Note: the PDK is modified. The flow below ran on ASAP7 with modified .lib files, in which the cells' delays, pin capacitances and power were randomly rescaled. The results are therefore not those of the original ASAP7. The other PDK files (.lef, .gds, wire RC) are unchanged.

### config.mk
export PLATFORM = asap7
export DESIGN_NAME = block_coef_ctrl
export DESIGN_NICKNAME = d
export VERILOG_FILES = /design/src/rtl/block_coef_ctrl.sv
export SDC_FILE = /design/constraint.sdc
export NUM_CORES = 1
export LEC_CHECK = 0
export BUFFER_PORTS_ARGS = -buffer_cell BUFx4_ASAP7_75t_R
export CORE_MARGIN = 2
export CORE_UTILIZATION = 56
export CORNER = TC
export CTS_BUF_LIST = BUFx8_ASAP7_75t_R BUFx16f_ASAP7_75t_R
export DETAILED_ROUTE_END_ITERATION = 7
export MAX_ROUTING_LAYER = M5
export PLACE_DENSITY = 0.82
export REMOVE_ABC_BUFFERS = 1
export SLEW_MARGIN = 20
export SYNTH_ARGS = -nofsm -noshare
export SYNTH_HDL_FRONTEND = slang
export SYNTH_SLANG_ARGS = --single-unit
export TC_NLDM_LIB_FILES = /design/modified/asap7sc7p5t_AO_RVT_TT_nldm_211120.lib /design/modified/asap7sc7p5t_INVBUF_RVT_TT_nldm_220122.lib /design/modified/asap7sc7p5t_OA_RVT_TT_nldm_211120.lib /design/modified/asap7sc7p5t_SIMPLE_RVT_TT_nldm_211120.lib /design/modified/asap7sc7p5t_SEQ_RVT_TT_nldm_220123.lib
### constraint.sdc
# times in ps, capacitances in fF
create_clock -name clk_100MHz_i -period 260 [get_ports clk_100MHz_i]
set_input_delay 52 -clock clk_100MHz_i [delete_from_list [all_inputs] [get_ports clk_100MHz_i]]
set_output_delay 52 -clock clk_100MHz_i [all_outputs]
set_load 2 [all_outputs]
### src/rtl/block_coef_ctrl.sv
// Coefficient loader and FIFO/FIR gating for the 16-tap FIR path.
// Optional macro BLOCK_COEF_RELOAD_EN: a load request while in RUN restarts loading.
module block_coef_lane (
  input  logic        clk,
  input  logic        rst,
  input  logic        we,
  input  logic [11:0] d,
  output logic [11:0] q
);
  always_ff @(posedge clk) begin
    if (rst)     q <= '0;
    else if (we) q <= d;
  end
endmodule

module block_coef_ctrl (
  input  logic        clk_100MHz_i,
  input  logic        rst_i,
  input  logic        pulsador_carga_coef_i,
  input  logic        send_i,
  input  logic        full_fifo_i,
  input  logic        empty_i,
  input  logic [11:0] coef_in,
  input  logic        cambio_coef_i,
  output logic        led_full_o,
  output logic        wr_o,
  output logic        rd_o,
  output logic        en_fir_o,
  output logic [11:0] coef0,
  output logic [11:0] coef1,
  output logic [11:0] coef2,
  output logic [11:0] coef3,
  output logic [11:0] coef4,
  output logic [11:0] coef5,
  output logic [11:0] coef6,
  output logic [11:0] coef7,
  output logic [11:0] coef8,
  output logic [11:0] coef9,
  output logic [11:0] coef10,
  output logic [11:0] coef11,
  output logic [11:0] coef12,
  output logic [11:0] coef13,
  output logic [11:0] coef14,
  output logic [11:0] coef15
);
  localparam int NUM_TAPS = 16;
  localparam int COEF_W   = 12;

  typedef enum logic [1:0] {IDLE, LOAD, RUN} state_t;

  state_t                             state, state_nxt;
  logic                               p1, p2, c1, c2, c3;
  logic                               req, stb, wr_en;
  logic [3:0]                         idx, idx_nxt;
  logic [NUM_TAPS-1:0]                we;
  logic [NUM_TAPS-1:0][COEF_W-1:0]    coef;

  // c3 only exists to turn the synchronized strobe into a one-cycle rising-edge pulse
  always_ff @(posedge clk_100MHz_i) begin
    if (rst_i) begin
      p1 <= 1'b0; p2 <= 1'b0;
      c1 <= 1'b0; c2 <= 1'b0; c3 <= 1'b0;
    end else begin
      p1 <= pulsador_carga_coef_i; p2 <= p1;
      c1 <= cambio_coef_i; c2 <= c1; c3 <= c2;
    end
  end

  assign req = p1 & p2;
  assign stb = c2 & ~c3;

  always_ff @(posedge clk_100MHz_i) begin
    if (rst_i) begin
      state <= IDLE;
      idx   <= '0;
    end else begin
      state <= state_nxt;
      idx   <= idx_nxt;
    end
  end

  always_comb begin
    state_nxt = state;
    idx_nxt   = idx;
    wr_en     = 1'b0;
    case (state)
      IDLE: if (req) begin
        state_nxt = LOAD;
        idx_nxt   = '0;
      end
      LOAD: if (stb) begin
        wr_en   = 1'b1;
        idx_nxt = idx + 4'd1;
        if (idx == 4'd15) state_nxt = RUN;
      end
      RUN: begin
`ifdef BLOCK_COEF_RELOAD_EN
        if (req) begin
          state_nxt = LOAD;
          idx_nxt   = '0;
        end
`endif
      end
      default: state_nxt = IDLE;
    endcase
  end

  for (genvar i = 0; i < NUM_TAPS; i++) begin : g_lane
    assign we[i] = wr_en & (idx == 4'(i));
    block_coef_lane u_lane (
      .clk (clk_100MHz_i),
      .rst (rst_i),
      .we  (we[i]),
      .d   (coef_in),
      .q   (coef[i])
    );
  end

  assign en_fir_o = (state == RUN);

  always_ff @(posedge clk_100MHz_i) begin
    if (rst_i) begin
      wr_o       <= 1'b0;
      rd_o       <= 1'b0;
      led_full_o <= 1'b0;
    end else begin
      wr_o       <= (state == RUN) & ~full_fifo_i;
      rd_o       <= (state == RUN) & send_i & ~empty_i;
      led_full_o <= full_fifo_i;
    end
  end

  assign coef0  = coef[0];
  assign coef1  = coef[1];
  assign coef2  = coef[2];
  assign coef3  = coef[3];
  assign coef4  = coef[4];
  assign coef5  = coef[5];
  assign coef6  = coef[6];
  assign coef7  = coef[7];
  assign coef8  = coef[8];
  assign coef9  = coef[9];
  assign coef10 = coef[10];
  assign coef11 = coef[11];
  assign coef12 = coef[12];
  assign coef13 = coef[13];
  assign coef14 = coef[14];
  assign coef15 = coef[15];
endmodule

### asap7_excerpts/config.mk
# Excerpt of asap7/config.mk
# A value set with ?= is a default, which the design's own settings replace.
export DONT_USE_CELLS          = *x1p*_ASAP7* *xp*_ASAP7*
export DONT_USE_CELLS          += SDF* ICG*
export IO_PLACER_H             ?= M4
export IO_PLACER_V             ?= M5
export PLACE_DENSITY ?= 0.60
export MIN_ROUTING_LAYER       ?= M2
export MIN_CLK_ROUTING_LAYER   ?= M4
export MAX_ROUTING_LAYER       ?= M7
### asap7_excerpts/tech.lef
# Excerpt of asap7/lef/asap7_tech_1x_201209.lef
LAYER M1
  TYPE ROUTING ;
  DIRECTION VERTICAL ;
  PITCH 0.036 ;
  WIDTH 0.018 ;
END M1
LAYER M2
  TYPE ROUTING ;
  DIRECTION HORIZONTAL ;
  WIDTH 0.018 ;
  PITCH 0.045 0.036 ;
END M2
LAYER M3
  TYPE ROUTING ;
  DIRECTION VERTICAL ;
  PITCH 0.036 ;
  WIDTH 0.018 ;
END M3
LAYER M4
  TYPE ROUTING ;
  DIRECTION HORIZONTAL ;
  PITCH 0.048 ;
  WIDTH 0.024 ;
END M4
LAYER M5
  TYPE ROUTING ;
  DIRECTION VERTICAL ;
  PITCH 0.048 ;
  WIDTH 0.024 ;
END M5
LAYER M6
  TYPE ROUTING ;
  DIRECTION HORIZONTAL ;
  PITCH 0.064 ;
  WIDTH 0.032 ;
END M6
LAYER M7
  TYPE ROUTING ;
  DIRECTION VERTICAL ;
  PITCH 0.064 ;
  WIDTH 0.032 ;
  TYPE ROUTING ;
  DIRECTION VERTICAL ;
END M7
# Excerpt of asap7/lef/asap7sc7p5t_28_R_1x_220121a.lef
SITE asap7sc7p5t
  CLASS CORE ;
  SIZE 0.054 BY 0.270 ;
END asap7sc7p5t
### asap7_excerpts/setRC.tcl
# Excerpt of asap7/setRC.tcl
# kohm/um and fF/um, for estimates until the routed wires are extracted.
set_layer_rc -layer M2 -resistance 4.62311E-02 -capacitance 1.84542E-01
set_layer_rc -layer M3 -resistance 3.63251E-02 -capacitance 1.53955E-01
set_layer_rc -layer M4 -resistance 2.03083E-02 -capacitance 1.89434E-01
set_layer_rc -layer M5 -resistance 1.93005E-02 -capacitance 1.71593E-01
set_layer_rc -layer M6 -resistance 1.18619E-02 -capacitance 1.76146E-01
set_layer_rc -layer M7 -resistance 1.25311E-02 -capacitance 1.47030E-01
set_wire_rc -signal -resistance 3.23151E-02 -capacitance 1.73323E-01
set_wire_rc -clock -resistance 5.13971E-02 -capacitance 1.44549E-01
### asap7_excerpts/modified/cells.lib
/* modified .lib: these are not the original PDK's values */
/* An excerpt, not the whole library; the values are the modified ones that the flow read. Cells:
   for some kinds of gate, the type with the most instances after synthesis of the first run. Some
   cells of the worst setup path after layout of the first run are included. Some of that path's
   arcs have their delay table, with only the index points near the path's slews and loads. The
   other tables are samples, cut to their first index points. All files have the units and
   conditions of the first. Everything else is left out. */
/* /design/modified/asap7sc7p5t_AO_RVT_TT_nldm_211120.lib (modified) */
library (asap7sc7p5t_AO_RVT_TT_nldm_211120) {
  delay_model : table_lookup;
  capacitive_load_unit (1,ff);
  leakage_power_unit : "1pW";
  time_unit : "1ps";
  voltage_unit : "1V";
  input_threshold_pct_fall : 50;
  input_threshold_pct_rise : 50;
  nom_voltage : 0.7;
  output_threshold_pct_fall : 50;
  output_threshold_pct_rise : 50;
  slew_lower_threshold_pct_fall : 10;
  slew_lower_threshold_pct_rise : 10;
  slew_upper_threshold_pct_fall : 90;
  slew_upper_threshold_pct_rise : 90;
  lu_table_template (delay_template_7x7_x1) {
    variable_1 : input_net_transition;
    variable_2 : total_output_net_capacitance;
  }
  cell (AO21x1_ASAP7_75t_R) {
    area : 0.08748;
    leakage_power () {
      value : 171.08;
    }
    pin (Y) {
      direction : output;
      function : "(A1 * A2) + (B)";
      max_capacitance : 46.08;
      timing () {
        related_pin : "A1";
        timing_sense : positive_unate;
        timing_type : combinational;
        cell_rise (delay_template_7x7_x1) {
          index_1 ("5, 10, 20");
          index_2 ("0.72, 1.44");
          values ( \
            "13.4628, 16.1052", \
            "14.3574, 16.9985", \
            "16.0006, 18.6445" \
          );
        }
      }
    }
    pin (A1) {
      direction : input;
      capacitance : 0.417019;
    }
    pin (A2) {
      direction : input;
      capacitance : 0.427515;
    }
    pin (B) {
      direction : input;
      capacitance : 0.428053;
    }
  }
}
/* /design/modified/asap7sc7p5t_INVBUF_RVT_TT_nldm_220122.lib (modified) */
library (asap7sc7p5t_INVBUF_RVT_TT_nldm_211120) {
  lu_table_template (delay_template_7x7_x1) {
    variable_1 : input_net_transition;
    variable_2 : total_output_net_capacitance;
  }
  power_lut_template (power_template_7x7_x1) {
    variable_1 : input_transition_time;
    variable_2 : total_output_net_capacitance;
  }
  cell (BUFx2_ASAP7_75t_R) {
    area : 0.0729;
    leakage_power () {
      value : 137.79;
    }
    pin (Y) {
      direction : output;
      function : "A";
      max_capacitance : 92.16;
      internal_power () {
        related_pin : "A";
        rise_power (power_template_7x7_x1) {
          index_1 ("5, 10, 20");
          index_2 ("1.44, 2.88, 5.76");
          values ( \
            "0.250262, 0.26223, 0.273037", \
            "0.245013, 0.255987, 0.268226", \
            "0.234088, 0.241093, 0.248952" \
          );
        }
      }
    }
    pin (A) {
      direction : input;
      capacitance : 0.528936;
    }
  }
  cell (BUFx4_ASAP7_75t_R) {
    area : 0.10206;
    pin (Y) {
      direction : output;
      function : "A";
      max_capacitance : 184.32;
      timing () {
        related_pin : "A";
        timing_sense : positive_unate;
        timing_type : combinational;
        cell_rise (delay_template_7x7_x1) {
          index_1 ("5, 10, 20");
          index_2 ("2.88, 5.76");
          values ( \
            "21.3828, 24.8252", \
            "22.8679, 26.4614", \
            "26.0794, 29.5069" \
          );
        }
      }
    }
    pin (A) {
      direction : input;
      capacitance : 0.533363;
    }
  }
  cell (BUFx6f_ASAP7_75t_R) {
    area : 0.1458;
    pin (Y) {
      direction : output;
      function : "A";
      max_capacitance : 184.32;
      timing () {
        related_pin : "A";
        timing_sense : positive_unate;
        timing_type : combinational;
        cell_fall (delay_template_7x7_x1) {
          index_1 ("20, 40");
          index_2 ("2.88, 5.76, 11.52, 23.04");
          values ( \
            "19.1344, 21.131, 24.522, 30.557", \
            "24.5463, 26.6421, 30.1509, 36.2353" \
          );
        }
      }
    }
    pin (A) {
      direction : input;
      capacitance : 1.19084;
    }
  }
  cell (INVx1_ASAP7_75t_R) {
    area : 0.04374;
    leakage_power () {
      value : 67.018;
    }
    pin (Y) {
      direction : output;
      function : "!A";
      max_capacitance : 46.08;
    }
    pin (A) {
      direction : input;
      capacitance : 0.508341;
    }
  }
  cell (INVx2_ASAP7_75t_R) {
    area : 0.05832;
    pin (Y) {
      direction : output;
      function : "!A";
      max_capacitance : 92.16;
      timing () {
        related_pin : "A";
        timing_sense : negative_unate;
        timing_type : combinational;
        cell_rise (delay_template_7x7_x1) {
          index_1 ("10, 20");
          index_2 ("1.44, 2.88, 5.76");
          values ( \
            "9.35567, 12.6418, 19.1431", \
            "12.5099, 16.7457, 23.482" \
          );
        }
      }
    }
    pin (A) {
      direction : input;
      capacitance : 0.978104;
    }
  }
}
/* /design/modified/asap7sc7p5t_OA_RVT_TT_nldm_211120.lib (modified) */
library (asap7sc7p5t_OA_RVT_TT_nldm_211120) {
  lu_table_template (delay_template_7x7_x1) {
    variable_1 : input_net_transition;
    variable_2 : total_output_net_capacitance;
  }
  power_lut_template (power_template_7x7_x1) {
    variable_1 : input_transition_time;
    variable_2 : total_output_net_capacitance;
  }
  cell (OA211x2_ASAP7_75t_R) {
    area : 0.11664;
    leakage_power () {
      value : 183.797;
    }
    pin (Y) {
      direction : output;
      function : "(A1 * B * C) + (A2 * B * C)";
      max_capacitance : 92.16;
      timing () {
        related_pin : "A1";
        timing_sense : positive_unate;
        timing_type : combinational;
        cell_rise (delay_template_7x7_x1) {
          index_1 ("5, 10");
          index_2 ("1.44, 2.88");
          values ( \
            "20.0579, 23.25", \
            "21.1322, 24.3283" \
          );
        }
      }
      internal_power () {
        related_pin : "C";
        when : "(!A1 * A2 * B)";
        rise_power (power_template_7x7_x1) {
          index_1 ("5, 10");
          index_2 ("1.44, 2.88");
          values ( \
            "0.193398, 0.199751", \
            "0.191372, 0.197868" \
          );
        }
      }
    }
    pin (A1) {
      direction : input;
      capacitance : 0.463687;
    }
    pin (A2) {
      direction : input;
      capacitance : 0.491063;
    }
    pin (B) {
      direction : input;
      capacitance : 0.374121;
    }
    pin (C) {
      direction : input;
      capacitance : 0.384231;
    }
  }
}
/* /design/modified/asap7sc7p5t_SIMPLE_RVT_TT_nldm_211120.lib (modified) */
library (asap7sc7p5t_SIMPLE_RVT_TT_nldm_211120) {
  lu_table_template (delay_template_7x7_x1) {
    variable_1 : input_net_transition;
    variable_2 : total_output_net_capacitance;
  }
  cell (AND2x2_ASAP7_75t_R) {
    area : 0.08748;
    pin (Y) {
      direction : output;
      function : "(A * B)";
      max_capacitance : 92.16;
      timing () {
        related_pin : "A";
        timing_sense : positive_unate;
        timing_type : combinational;
        cell_rise (delay_template_7x7_x1) {
          index_1 ("10, 20");
          index_2 ("2.88, 5.76, 11.52");
          values ( \
            "16.3828, 20.6109, 28.4733", \
            "17.9405, 22.1578, 30.0266" \
          );
        }
      }
    }
    pin (A) {
      direction : input;
      capacitance : 0.347995;
    }
    pin (B) {
      direction : input;
      capacitance : 0.378952;
    }
  }
  cell (AND3x1_ASAP7_75t_R) {
    area : 0.08748;
    leakage_power () {
      value : 189.429;
    }
    pin (Y) {
      direction : output;
      function : "(A * B * C)";
      max_capacitance : 46.08;
    }
    pin (A) {
      direction : input;
      capacitance : 0.424624;
    }
    pin (B) {
      direction : input;
      capacitance : 0.398171;
    }
    pin (C) {
      direction : input;
      capacitance : 0.397649;
    }
  }
  cell (NAND2x1_ASAP7_75t_R) {
    area : 0.08748;
    leakage_power () {
      value : 119.519;
    }
    pin (Y) {
      direction : output;
      function : "(!A) + (!B)";
      max_capacitance : 46.08;
      timing () {
        related_pin : "A";
        timing_sense : negative_unate;
        timing_type : combinational;
        cell_rise (delay_template_7x7_x1) {
          index_1 ("5, 10");
          index_2 ("0.72, 1.44");
          values ( \
            "10.1696, 13.0745", \
            "11.8506, 14.8509" \
          );
        }
      }
    }
    pin (A) {
      direction : input;
      capacitance : 0.831754;
    }
    pin (B) {
      direction : input;
      capacitance : 0.831878;
    }
  }
  cell (NOR2x1_ASAP7_75t_R) {
    area : 0.08748;
    leakage_power () {
      value : 171.511;
    }
    pin (Y) {
      direction : output;
      function : "(!A * !B)";
      max_capacitance : 46.08;
      timing () {
        related_pin : "A";
        timing_sense : negative_unate;
        timing_type : combinational;
        cell_rise (delay_template_7x7_x1) {
          index_1 ("5, 10, 20");
          index_2 ("0.72, 1.44, 2.88");
          values ( \
            "8.73638, 11.3774, 16.5801", \
            "10.1517, 12.8136, 18.0434", \
            "12.3989, 15.3609, 20.6188" \
          );
        }
      }
    }
    pin (A) {
      direction : input;
      capacitance : 0.811102;
    }
    pin (B) {
      direction : input;
      capacitance : 0.823916;
    }
  }
  cell (OR3x1_ASAP7_75t_R) {
    area : 0.08748;
    leakage_power () {
      value : 149.168;
    }
    pin (Y) {
      direction : output;
      function : "(A) + (B) + (C)";
      max_capacitance : 46.08;
      timing () {
        related_pin : "A";
        timing_sense : positive_unate;
        timing_type : combinational;
        cell_rise (delay_template_7x7_x1) {
          index_1 ("5, 10, 20");
          index_2 ("0.72, 1.44");
          values ( \
            "11.8412, 14.5648", \
            "13.3326, 16.0511", \
            "15.8913, 18.6164" \
          );
        }
      }
    }
    pin (A) {
      direction : input;
      capacitance : 0.526443;
    }
    pin (B) {
      direction : input;
      capacitance : 0.492225;
    }
    pin (C) {
      direction : input;
      capacitance : 0.49248;
    }
  }
  cell (XNOR2x2_ASAP7_75t_R) {
    area : 0.16038;
    leakage_power () {
      value : 484.901;
    }
    pin (Y) {
      direction : output;
      function : "(A * B) + (!A * !B)";
      max_capacitance : 92.16;
      timing () {
        related_pin : "A";
        timing_sense : positive_unate;
        timing_type : combinational;
        when : "B";
        cell_rise (delay_template_7x7_x1) {
          index_1 ("5, 10");
          index_2 ("1.44, 2.88, 5.76");
          values ( \
            "18.5456, 21.6754, 27.0504", \
            "19.5234, 22.6529, 28.0289" \
          );
        }
      }
    }
    pin (A) {
      direction : input;
      capacitance : 0.972655;
    }
    pin (B) {
      direction : input;
      capacitance : 0.940348;
    }
  }
}
/* /design/modified/asap7sc7p5t_SEQ_RVT_TT_nldm_220123.lib (modified) */
library (asap7sc7p5t_SEQ_RVT_TT_nldm_220123) {
  lu_table_template (delay_template_7x7) {
    variable_1 : input_net_transition;
    variable_2 : total_output_net_capacitance;
  }
  power_lut_template (passive_power_template_7x1) {
    variable_1 : input_transition_time;
  }
  cell (DFFHQNx1_ASAP7_75t_R) {
    area : 0.2916;
    leakage_power () {
      value : 300.955;
    }
    pin (QN) {
      direction : output;
      function : "IQN";
      max_capacitance : 46.08;
      timing () {
        related_pin : "CLK";
        timing_sense : non_unate;
        timing_type : rising_edge;
        cell_fall (delay_template_7x7) {
          index_1 ("10, 20");
          index_2 ("1.44, 2.88");
          values ( \
            "47.6535, 55.2216", \
            "50.6319, 58.1984" \
          );
        }
      }
    }
    pin (CLK) {
      direction : input;
      capacitance : 0.351305;
      internal_power () {
        when : "(!D * !QN)";
        fall_power (passive_power_template_7x1) {
          index_1 ("5, 10");
          values ( \
            "0.556622, 0.553293" \
          );
        }
      }
    }
    pin (D) {
      direction : input;
      capacitance : 0.413528;
    }
    ff (IQN,IQNN) {
      clocked_on : "CLK";
      next_state : "!D";
    }
  }
}
The following results are with the modified .lib, not the original.
[The excerpt's cells in the synthesized netlist of the first run]
Instances and area
  BUFx2: number 236, total area 17.204 um^2
  INVx1: number 219, total area 9.579 um^2
  DFFHQNx1: number 206, total area 60.070 um^2
  OA211x2: number 132, total area 15.396 um^2
  AO21x1: number 132, total area 11.547 um^2
  OR3x1: number 50, total area 4.374 um^2
  NOR2x1: number 41, total area 3.587 um^2
  AND3x1: number 39, total area 3.412 um^2
  AND2x2: number 21, total area 1.837 um^2
  NAND2x1: number 15, total area 1.312 um^2
  BUFx6f: number 11, total area 1.604 um^2
  XNOR2x2: number 1, total area 0.160 um^2
  INVx2: number 1, total area 0.058 um^2
  other types (11): number 80, total area 8.763 um^2
  all cells: number 1184, total area 138.904 um^2

[Worst setup path after layout of the first run, arc by arc]
With extracted wires. A load is pins plus wire; the timer also models wire resistance, so a delay can differ from the table's value at that load.
Start of the path
  path kind: reg2out
  launch clock arrival: 69.5 ps
Arc by arc
  DFFHQNx1: pins CLK to QN, transitions rise to fall, input wire delay 0.0 ps, slew at the input 12.7 ps, fanout 2, output load 2.02 fF, cell delay 51.5 ps, arrival at the output 120.9 ps
  BUFx6f: pins A to Y, transitions fall to fall, input wire delay 0.1 ps, slew at the input 27.0 ps, fanout 11, output load 6.62 fF, cell delay 23.3 ps, arrival at the output 144.4 ps
  INVx2: pins A to Y, transitions fall to rise, input wire delay 0.9 ps, slew at the input 12.0 ps, fanout 4, output load 2.32 fF, cell delay 12.1 ps, arrival at the output 157.3 ps
  AND2x2: pins A to Y, transitions rise to rise, input wire delay 0.1 ps, slew at the input 15.0 ps, fanout 3, output load 3.38 fF, cell delay 17.5 ps, arrival at the output 174.9 ps
  BUFx4: pins A to Y, transitions rise to rise, input wire delay 1.1 ps, slew at the input 14.7 ps, fanout 1, output load 2.28 fF, cell delay 23.6 ps, arrival at the output 199.6 ps
End of the path
  arrival: 199.9 ps
  data required time: 208.0 ps
  setup slack: 8.1 ps

The following results are with the modified .lib, not the original.
==> results of run 1 <==
per-stage QoR:
| stage | util | hold slack, ps | cells | total power, mW | cell area, sq um |
|---|---|---|---|---|---|
| after floorplan | - | 41.2 | 920 | 0.964 | 118 |
| after global placement | 0.605 | 42.9 | 1270 | 1.00 | 146 |
| after CTS | 0.630 | 0.913 | 1313 | 1.82 | 152 |
| after global routing | 0.631 | 10.7 | 1316 | 1.86 | 152 |
| final | 0.631 | 13.1 | 1316 | 1.82 | 152 |
| after detailed placement | 0.605 | 42.6 | 1270 | 1.00 | 146 |
flip-flops by register name (all words and copies together), names as in the netlist:
name / count
idx: 4
p2: 1
led_full_o: 1
c3: 1
c2: 1
p1: 1
wr_o: 1
g_lane.u_lane.q: 192
state: 2
c1: 1
rd_o: 1
placed cells by master, fill, tap and decap left out, types with 8 or more instances in the layout:
cell type    n
OR3x1       50
AND2x2      21
INVx1      224
AND3x1      39
OA211x2    132
AND4x1       8
NAND2x1     15
OR4x1       15
BUFx8       30
AO21x1     132
DFFHQNx1   206
BUFx3       19
NOR2x1      41
OAI21x1     25
BUFx4      214
where the power goes:
part | switching, mW | leakage [nW] | total, mW | internal, mW
clock | 0.274 | 7.70 | 0.846 | 0.572
sequential | 0.000916 | 59.0 | 0.919 | 0.918
combinational | 0.0364 | 148 | 0.0577 | 0.0212
timing repair:
action / in CTS / in global routing
gates resized for setup: 1 / 1
endpoints found under the hold margin: 3 / 2
hold buffers: 3 / 2
setup buffers: 0 / 1
setup endpoints to repair: 1 / 1
routing by layer:
layer / track usage / vias to the layer above / part of all wire
M4: 0.0393 / 150 / 0.13
M7: - / - / 0
M1: - / 3676 / -
M5: 0.0213 / 0 / 0.039
M6: - / 0 / 0
M3: 0.192 / 704 / 0.47
M2: 0.218 / 5121 / 0.35
logic make-up after synthesis:
kind of cell | Yosys count | synth area share
and+or+nand+nor | 196 | 0.127
xor gates and xnor gates | 1 | 0.00115
DFF | 206 | 0.432
AOI/OAI and AO/OA | 297 | 0.223
buffers and inverters | 484 | 0.217
worst min-delay path: stages:
cell and delay (ps):
BUFx2 13, BUFx4 21, AND4x1 10
path summary, 6_finish.rpt:
kind | start | endpoint | depth (start not counted)
max reg2reg | idx[2] | g_lane[14].u_lane.q[1] | 5
min | send_i | rd_o | 3
max | state[1] | en_fir_o | 4
min reg2reg | c1 | c2 | 1
layout make-up:
type                       count  area [sq um]
fill                        1259          89.0
timing repair buffer         242          24.5
multi-input combinational    494          48.7
inverter                     220          9.68
clock inverter                10         0.496
sequential                   206          60.1
clock buffer                  30          5.25
tap                          114          3.32
==> key figures, run 1 <==
Clock tree
  – CTS Sinks: 206
  – Worst-skew pair later-pin latency: 70 ps
  – CTS tree: done
  – Num CTS Buffers: 22
  – Root Driver: BUFx8
  – Max Buffers Root-to-Sink: 3
  – H-tree depth: 1
  – Reg clk slew, reported paths: 13 ps

Power and ir drop
  – Power Dens Cells: 12,000 nW/um^2
  – Peak VDD IR: 0.00600 V
  – Pleak: between 200 and 250 nW

Drt
  – Post-route M2 wirelength: 1150 um
  – DRT antenna net count: 0
  – Initial DRT Pass Iterations: 4
  – WL M4: 430 um
  – Number of DRC markers in iteration 0: 326
  – DR DRC count: 0
  – Via count: 9,651
  – Final WL: 3250 um
  – Routed vias/inst: 7.33
  – Wirelength per Cell: around 2.5 um
  – WL M3: 1540 um

STA
  – Final setup fails: 0
  – Relative slew slack: 0.572
  – Fin. Hold Viols: 0
  – Fmax: just under 4000 MHz
  – Minimum clock period: 252 ps
  – Setup TNS: 0 ps
  – Final Cycle Share: 0.969
  – Clock skew: 3.53 ps
  – Worst-Margin Slew: 137 ps
  – Slew Limit Fails: 0
  – Setup ws final: about 8.1 ps

Critical path
  – Largest fanout on the critical path: 11
  – Element type at the critical path end: output port
  – CP bufs+invs: 3
  – CP max-delay cell: DFFHQNx1
  – Worst path required time: 208 ps
  – Startpoint Class: register
  – Worst EP arrival: 200 ps
  – Setup slack, reg-to-reg: around 8.5 ps
  – Max incr delay on CP: 51 ps
  – Cell chain of the critical path: BUFx6f, INVx2, AND2x2, BUFx4
  – WS Path Type: register to output port
  – Crit-path leading delay family: buffers and inverters

Logic synthesis
  – Syn. warnings: 1
  – Synth cell count leaders: 236 x BUFx2, 219 x INVx1, 206 x DFFHQNx1, 132 x AO21x1, 132 x OA211x2
  – FFs w/ async S/R, synth: 0
  – Sequential-to-total area share from yosys stat: 0.432
  – Mapped Area: 139 sq um
  – Commonest register cell after synthesis: DFFHQNx1
  – Post-Synthesis Cells: 1,184
  – Syn_area_per_cell: 0.117 sq um
  – Cell variety after synth: 24
  – Top cell type's share of synthesized area: 0.432
  – Top-count cell post-synth: BUFx2
  – Post-synth top area cell: DFFHQNx1
  – Synth area leaders: DFFHQNx1 43%, BUFx2 12%, OA211x2 11%, AO21x1 8.3%, INVx1 6.9%
  – #FFs+latches synth: 206

Global routing
  – Total gr overflow: 0
  – Largest net degree at the start of global routing: 84
  – First-pass GRT wire length: just under 5000 um
  – Vias in the first global route: ~8,500
  – Tot GR Track Use: 0.126

Floorplanning
  – Core Area: approximately 240 sq um
  – Cell Rows: 57
  – Die X: just under 20 um
  – Top Ports: 215
  – Initial Utilization: 0.576
  – Die Footprint: just under 400 sq um
  – DIE HEIGHT: ~20 um

Status
  – Outcome: finished, final reports clean

Placement
  – Dpl hpwl: 2260 um
  – Port bufs: 214
  – GP Congestion: 0.634
  – Worst slack, placed: roughly 16 ps

Layout
  – Nets@finish: 1,205
  – Area growth, synth to finish: 9.47%
  – Final antenna diode count: 0
  – Share of cells above drive strength 1: 0.360

Worst hold path
  – Type of the most critical hold path: primary input to register

Job
  – MaxCap Viol Count: 0
Note: power is estimated with default switching activity, not from simulation.
==> run 2, diff against run 1 <==
--- a/config.mk
+++ b/config.mk
@@ -17,5 +17,7 @@
 export SLEW_MARGIN = 20
 export SYNTH_ARGS = -nofsm -noshare
 export SYNTH_HDL_FRONTEND = slang
+export SYNTH_HIERARCHICAL = 1
+export SYNTH_MINIMUM_KEEP_SIZE = 0
 export SYNTH_SLANG_ARGS = --single-unit
 export TC_NLDM_LIB_FILES = /design/modified/asap7sc7p5t_AO_RVT_TT_nldm_211120.lib /design/modified/asap7sc7p5t_INVBUF_RVT_TT_nldm_220122.lib /design/modified/asap7sc7p5t_OA_RVT_TT_nldm_211120.lib /design/modified/asap7sc7p5t_SIMPLE_RVT_TT_nldm_211120.lib /design/modified/asap7sc7p5t_SEQ_RVT_TT_nldm_220123.lib
The following results are with the modified .lib, not the original.
==> run 2 against run 1 <==
  * Clock power fell by 3.0%
  * Die area fell by 0.27%
  * Largest power group unchanged
  * Highest routed layer unchanged
  * Largest cell class is now multi-input gates
  * Synthesized area fell by 0.34%
  * First-iteration DRC count fell by 53%
  * Final cell count rose by 8.7%
  * Sequential power barely moved
  * Sequential share of layout area fell by 3.0 points
  * Wire length fell by 8.3%
  * Critical path depth fell by 1
  * Clock skew rose by 0.92 ps
==> key figures, run 2 <==
Status
  – Outcome: finished, final reports clean

Layout
  – Most frequent cells in the layout: 218 x INVx1, 213 x BUFx4, 205 x DFFHQNx1, 193 x AOI21x1, 192 x NAND2x1
  – Largest Register: g_lane.u_lane/q
  – Final antenna diode count: 0
  – Biggest regs: g_lane.u_lane/q (192), idx (4), state (2)
  – Max reg flops: 192
  – Fillers: 1,310
  – Non-Filler Instances: 1,430
  – Area growth, synth to finish: 19.0%
  – Most common cell after layout, fill and taps aside: INVx1
  – Share of cells above drive strength 1: 0.361
  – Nets@finish: 1,320

Global routing
  – Tot GR Track Use: 0.118
  – Vias in the first global route: 8,617
  – First-pass GRT wire length: 4580 um
  – Total gr overflow: 0
  – Largest net degree at the start of global routing: 71

Clock tree
  – CTS tree: done
  – Worst-skew pair later-pin latency: 71 ps
  – Reg clk slew, reported paths: 14 ps
  – Max Buffers Root-to-Sink: 3
  – CTS Sinks: 206
  – Root Driver: BUFx8
  – Num CTS Buffers: 22
  – H-tree depth: 1

Logic synthesis
  – Top-count cell post-synth: INVx1
  – Cell variety after synth: 23
  – Syn. warnings: 48
  – Synth area leaders: DFFHQNx1 43%, AOI21x1 16%, NAND2x1 12%, OR2x2 8.1%, INVx1 6.6%
  – #FFs+latches synth: a little over 200
  – Complex-gate fraction of the synthesized area: 0.170
  – Syn_area_per_cell: 0.125 sq um
  – Adder-Cell Fraction of Synth Area: 0
  – Top cell type's share of synthesized area: 0.434
  – Post-synth top area cell: DFFHQNx1
  – Mapped Area: 138 sq um
  – Largest family of logic cells by synthesized area: simple AND/OR/NAND/NOR gates
  – XOR/XNOR Fraction of Synth Area: 0
  – Simple-Gate Fraction of Synth Area: 0.285
  – FFs w/ async S/R, synth: 0
  – Commonest register cell after synthesis: DFFHQNx1
  – Post-Synthesis Cells: 1,104
  – Synth cell count leaders: 208 x INVx1, 206 x DFFHQNx1, 193 x AOI21x1, 193 x NAND2x1, 128 x OR2x2
  – Sequential-to-total area share from yosys stat: 0.434

Floorplanning
  – DIE HEIGHT: 19.7 um
  – Die Footprint: 389 sq um
  – Top Ports: 215
  – Cell Rows: 57
  – Core Area: 241 sq um
  – Initial Utilization: 0.574
  – Die X: 19.7 um

STA
  – WHS: 3.15 ps
  – Relative slew slack: 0.605
  – Clock skew: 4.46 ps
  – Minimum clock period: 253 ps
  – Final Cycle Share: 0.975
  – Worst-Margin Slew: ~130 ps
  – RSZ-0062 raised after global routing: false
  – Final setup fails: 0
  – Fin. Hold Viols: 0
  – Fmax: just under 4000 MHz
  – Slew Limit Fails: 0

Power and ir drop
  – Switching pwr: 0.315 mW
  – Sequential group share of total power: 0.510
  – Power Dens Cells: 10,900 nW/um^2
  – Internal power: roughly 1.5 mW
  – Pleak: 247 nW
  – Sw Share: 0.175
  – Peak VDD IR: 0.00552 V
  – Logic pwr share: 0.035
  – Clock share of power: 0.455

Placement
  – Port bufs: 214
  – GP Congestion: ~0.6
  – Dpl hpwl: just over 2000 um
  – Placed cell count: between 1,000 and 1,500

Drt
  – Wirelength per Cell: 2.08 um
  – Initial DRT Pass Iterations: 4
  – Post-route M2 wirelength: 1140 um
  – DRT antenna net count: 0
  – Number of DRC markers in iteration 0: ~150
  – Routed vias/inst: 6.37
  – Final WL: 2980 um
  – DR DRC count: 0
  – WL M3: 1340 um
  – Uppermost layer routed: M5
  – Via count: 9,109
  – WL M4: 378 um

Job
  – MaxCap Viol Count: 0

Critical path
  – FF-to-FF Start: state[0]
  – WS Path Type: register to output port
  – Worst path required time: between 200 and 250 ps
  – Setup slack, reg-to-reg: approximately 19 ps
  – Startpoint Class: register
  – R2R cell count: 6
  – Largest fanout on the critical path: 4
  – Element type at the critical path end: output port
  – Worst r2r dst: g_lane[15].u_lane/q[11]
  – Worst EP arrival: 201 ps

Worst hold path
  – WHS Path Cells: 3
  – Hold wc startpoint: empty_i
  – Hold path endpoint: rd_o
  – Type of the most critical hold path: primary input to register
-- run 2: changes by cell type in the layout (fill, tap and decap cells not counted), sizes merged, moves of 24 or more --
cell   change
AOI21    +190
OR2      +191
AO21     -130
NOR2      -36
OA211    -131
AND3      -31
OAI21     -24
NAND2    +178
OR3       -46
-- run 2: worst max path at each step --
| stage | startpoint | to | slack [ps] | cells after the start |
|---|---|---|---|---|
| after floorplan | state[1] | g_lane[15].u_lane/q[0] | -25 | 6 |
| after global placement | state[0] | g_lane[15].u_lane/q[11] | 25 | 6 |
| after detailed placement | state[0] | g_lane[15].u_lane/q[11] | 24 | 6 |
| after CTS | state[0] | en_fir_o | 2 | 3 |
| after global routing | state[0] | en_fir_o | 0.2 | 3 |
| final | state[0] | en_fir_o | 7 | 3 |
-- run 2: critical path: stages (launching register included) --
cell and delay (ps):
DFFHQNx2 65, NAND2x2 24, INVx1 14, BUFx4 26
-- run 2: timing repair --
| item | CTS | global route |
|---|---|---|
| resized for setup | 2 | 0 |
| endpoints found under the hold margin | 4 | 0 |
| setup buffers | 0 | 1 |
| hold buffers | 4 | 0 |
| endpoints found under the setup margin | 1 | 1 |
-- run 2: area by class of cell --
cell class                      count  area, sq um  area share
Clock buffer                       29         5.07      0.0308
Clock inverter                     10        0.437     0.00266
Inverter                          210         9.24      0.0561
Multi-Input combinational cell    630         63.0       0.383
Sequential cell                   206         60.1       0.365
Tap cell                          114         3.32      0.0202
Timing Repair Buffer              231         23.5       0.143
-- run 2: power groups by stage --
| stage | sequential, mW | combinational, mW | clock [mW] |
|---|---|---|---|
| floorplan | 0.945 | 0.00433 | 0 |
| finish | 0.919 | 0.0624 | 0.821 |
| CTS | 0.920 | 0.0631 | 0.826 |
| global placement | 0.945 | 0.0617 | 0 |
| global route | 0.918 | 0.0658 | 0.857 |
| detailed placement | 0.945 | 0.0617 | 0 |
-- run 2: through the flow --
step                worst slack [ps]  power [mW]  setup TNS (ps)  utilization  cell area (sq um)
floorplan                      -25.1       0.949            -215            -                132
finish                          6.51        1.80               0        0.683                165
global placement                25.0        1.01               0        0.659                159
CTS                             2.19        1.81               0        0.683                165
global route                   0.235        1.84               0        0.683                165
detailed placement              23.6        1.01               0        0.659                159
-- run 2: kinds of logic (layout without fill, tap and decap cells) --
family,Yosys count,after routing
AO/OA/AOI/OAI,202,202
buffers and inverters,268,480
flip-flops,206,206
AND/OR/NAND/NOR,428,428
-- run 2: metal layers --
metal,global-route usage,vias up
M1,-,3696
M2,0.201,4764
M3,0.176,507
M4,0.0444,142
M5,0.0200,0
M6,-,0
M7,-,-
==> run 3, diff against run 2 <==
--- a/config.mk
+++ b/config.mk
@@ -6,7 +6,7 @@
 export NUM_CORES = 1
 export LEC_CHECK = 0
 export BUFFER_PORTS_ARGS = -buffer_cell BUFx4_ASAP7_75t_R
-export CORE_MARGIN = 2
+export CORE_MARGIN = 1
 export CORE_UTILIZATION = 56
 export CORNER = TC
 export CTS_BUF_LIST = BUFx8_ASAP7_75t_R BUFx16f_ASAP7_75t_R
==> constraint.sdc (replaced) <==
# times in ps, capacitances in fF
create_clock -name clk_100MHz_i -period 260 [get_ports clk_100MHz_i]
set_input_delay 39 -clock clk_100MHz_i [delete_from_list [all_inputs] [get_ports clk_100MHz_i]]
set_output_delay 39 -clock clk_100MHz_i [all_outputs]
set_load 2 [all_outputs]
The following results are with the modified .lib, not the original.
==> run 3 against run 2 <==
  * Power shrank 0.37%
  * Via count down 0.40%
  * Non-clock buffer count unchanged
  * Clock-buffer cell count unchanged
  * Sequential power hardly changed
  * Clock power is 1% lower
  * Largest cell class unchanged
  * Die area shrank 19%
  * Sequential share of layout area is essentially flat
  * Critical endpoint is now g_lane[15].u_lane/q[0]
==> key figures, run 3 (synthesis results as in run 2) <==
Floorplanning
  – Top Ports: 215
  – Die X: 17.7 um
  – Die Footprint: 314 sq um
  – Core Area: 241 sq um
  – Cell Rows: 57
  – Initial Utilization: 0.574
  – DIE HEIGHT: 17.7 um

Layout
  – Largest Register: g_lane.u_lane/q
  – Biggest regs: g_lane.u_lane/q (192), idx (4), state (2)
  – Nets@finish: roughly 1,300
  – Post-layout util: 0.683
  – Max reg flops: 192
  – Non-Filler Instances: 1,426
  – Final antenna diode count: 0
  – Most frequent cells in the layout: 213 x INVx1, 213 x BUFx4, 205 x DFFHQNx1, 193 x AOI21x1, 192 x NAND2x1
  – Fillers: ~1,300
  – Area growth, synth to finish: 18.9%
  – Share of cells above drive strength 1: 0.363

Critical path
  – Worst path required time: about 320 ps
  – WS Path Type: register to register
  – Worst r2r dst: g_lane[15].u_lane/q[0]
  – Setup slack, reg-to-reg: 12 ps
  – R2R cell count: 6
  – Largest fanout on the critical path: 24
  – Startpoint Class: register
  – Worst EP arrival: 310 ps
  – FF-to-FF Start: state[0]
  – Element type at the critical path end: register

STA
  – Minimum clock period: 248 ps
  – Fin. Hold Viols: 0
  – Worst-Margin Slew: 118 ps
  – Slew Limit Fails: 0
  – Clock skew: 3.46 ps
  – Final setup fails: 0
  – WHS: between 4 and 5 ps
  – Fmax: slightly above 4000 MHz
  – RSZ-0062 raised after global routing: false
  – Final Cycle Share: 0.952
  – Relative slew slack: 0.630

Power and ir drop
  – Sw Share: 0.173
  – Peak VDD IR: 0.00483 V
  – Switching pwr: ~0.31 mW
  – Power Dens Cells: 10,900 nW/um^2
  – Sequential group share of total power: 0.512
  – Pleak: 247 nW
  – Logic pwr share: 0.035
  – Internal power: 1.49 mW
  – Clock share of power: 0.453

Worst hold path
  – WHS Path Cells: 3
  – Type of the most critical hold path: primary input to register
  – Hold wc startpoint: full_fifo_i
  – Hold path endpoint: led_full_o

Placement
  – GP Congestion: approximately 0.62
  – Placed cell count: 1,385
  – Dpl hpwl: 1820 um
  – Port bufs: 214

Drt
  – Uppermost layer routed: M5
  – Number of DRC markers in iteration 0: 185
  – WL M3: around 1200 um
  – Initial DRT Pass Iterations: 3
  – WL M4: between 200 and 250 um
  – Wirelength per Cell: 1.89 um
  – DRT antenna net count: 0
  – Via count: approximately 9,100
  – Routed vias/inst: 6.36
  – Post-route M2 wirelength: 1130 um
  – DR DRC count: 0
  – Final WL: 2700 um

Clock tree
  – CTS Sinks: just over 200
  – Postcts setup bufs: 0
  – Worst-skew pair later-pin latency: between 60 and 70 ps
  – Reg clk slew, reported paths: 13 ps
  – Max Buffers Root-to-Sink: 3
  – CTS tree: done
  – H-tree depth: 1
  – Root Driver: BUFx8
  – Num CTS Buffers: 22

Global routing
  – Tot GR Track Use: 0.133
  – Vias in the first global route: 8,622
  – Largest net degree at the start of global routing: 65
  – First-pass GRT wire length: about 4300 um
  – Total gr overflow: 0

Status
  – Outcome: finished, final reports clean

Job
  – MaxCap Viol Count: 0
run 3: cell count changes in the layout (fill, tap and decap cells not counted), sizes merged:
| cell | delta |
|---|---|
| INV | -4 |
run 3: per-stage QoR:
stage / setup TNS [ps] / total power [mW] / cell area, sq um / worst slack, ps
6_report: 0 / 1.80 / 165 / 12.4
5_1_grt: 0 / 1.83 / 165 / 6.11
4_1_cts: 0 / 1.80 / 165 / 4.73
3_5_place_dp: 0 / 1.01 / 159 / 22.5
3_3_place_gp: 0 / 1.01 / 159 / 24.8
2_1_floorplan: -215 / 0.949 / 132 / -25.1
run 3: power groups by stage:
stage	clock network, mW	registers, mW	logic (mW)
floorplan	0	0.945	0.00433
global placement	0	0.945	0.0617
detailed placement	0	0.945	0.0616
CTS	0.820	0.920	0.0633
global route	0.849	0.918	0.0659
finish	0.813	0.920	0.0628
run 3: how the worst max path moves through the flow:
stage	endpoint	slack (ps)	from
3_3_place_gp	g_lane[15].u_lane/q[11]	25	state[0]
4_1_cts	en_fir_o	5	state[0]
6_report	g_lane[15].u_lane/q[0]	12	state[0]
5_1_grt	g_lane[15].u_lane/q[0]	6	state[0]
3_5_place_dp	g_lane[15].u_lane/q[11]	23	state[0]
2_1_floorplan	g_lane[15].u_lane/q[0]	-25	state[1]
run 3: final cells by class:
type	instances	area, sq um	area share
Sequential cell	206	60.1	0.365
Inverter	210	9.24	0.0562
Timing Repair Buffer	231	23.5	0.143
Clock buffer	29	5.07	0.0308
Tap cell	114	3.32	0.0202
Clock inverter	6	0.306	0.00186
Multi-Input combinational cell	630	63.0	0.383
run 3: layer usage:
layer  GRT usage  up-vias
M1             -     3692
M6             -        0
M3         0.198      488
M5        0.0228        0
M4        0.0309      135
M7             -        -
M2         0.247     4758
run 3: repair_timing:
item | CTS | global route
hold buffers | 6 | 0
hold endpoints to repair | 23 | 0
resized for setup | 0 | 2
endpoints found under the setup margin | 0 | 1
run 3: critical path: stages (launching register included):
cell      delay [ps]
DFFHQNx2          68
OR4x1             46
OR3x1             34
INVx1             12
BUFx3             34
OR2x4             34
AOI21x1            7
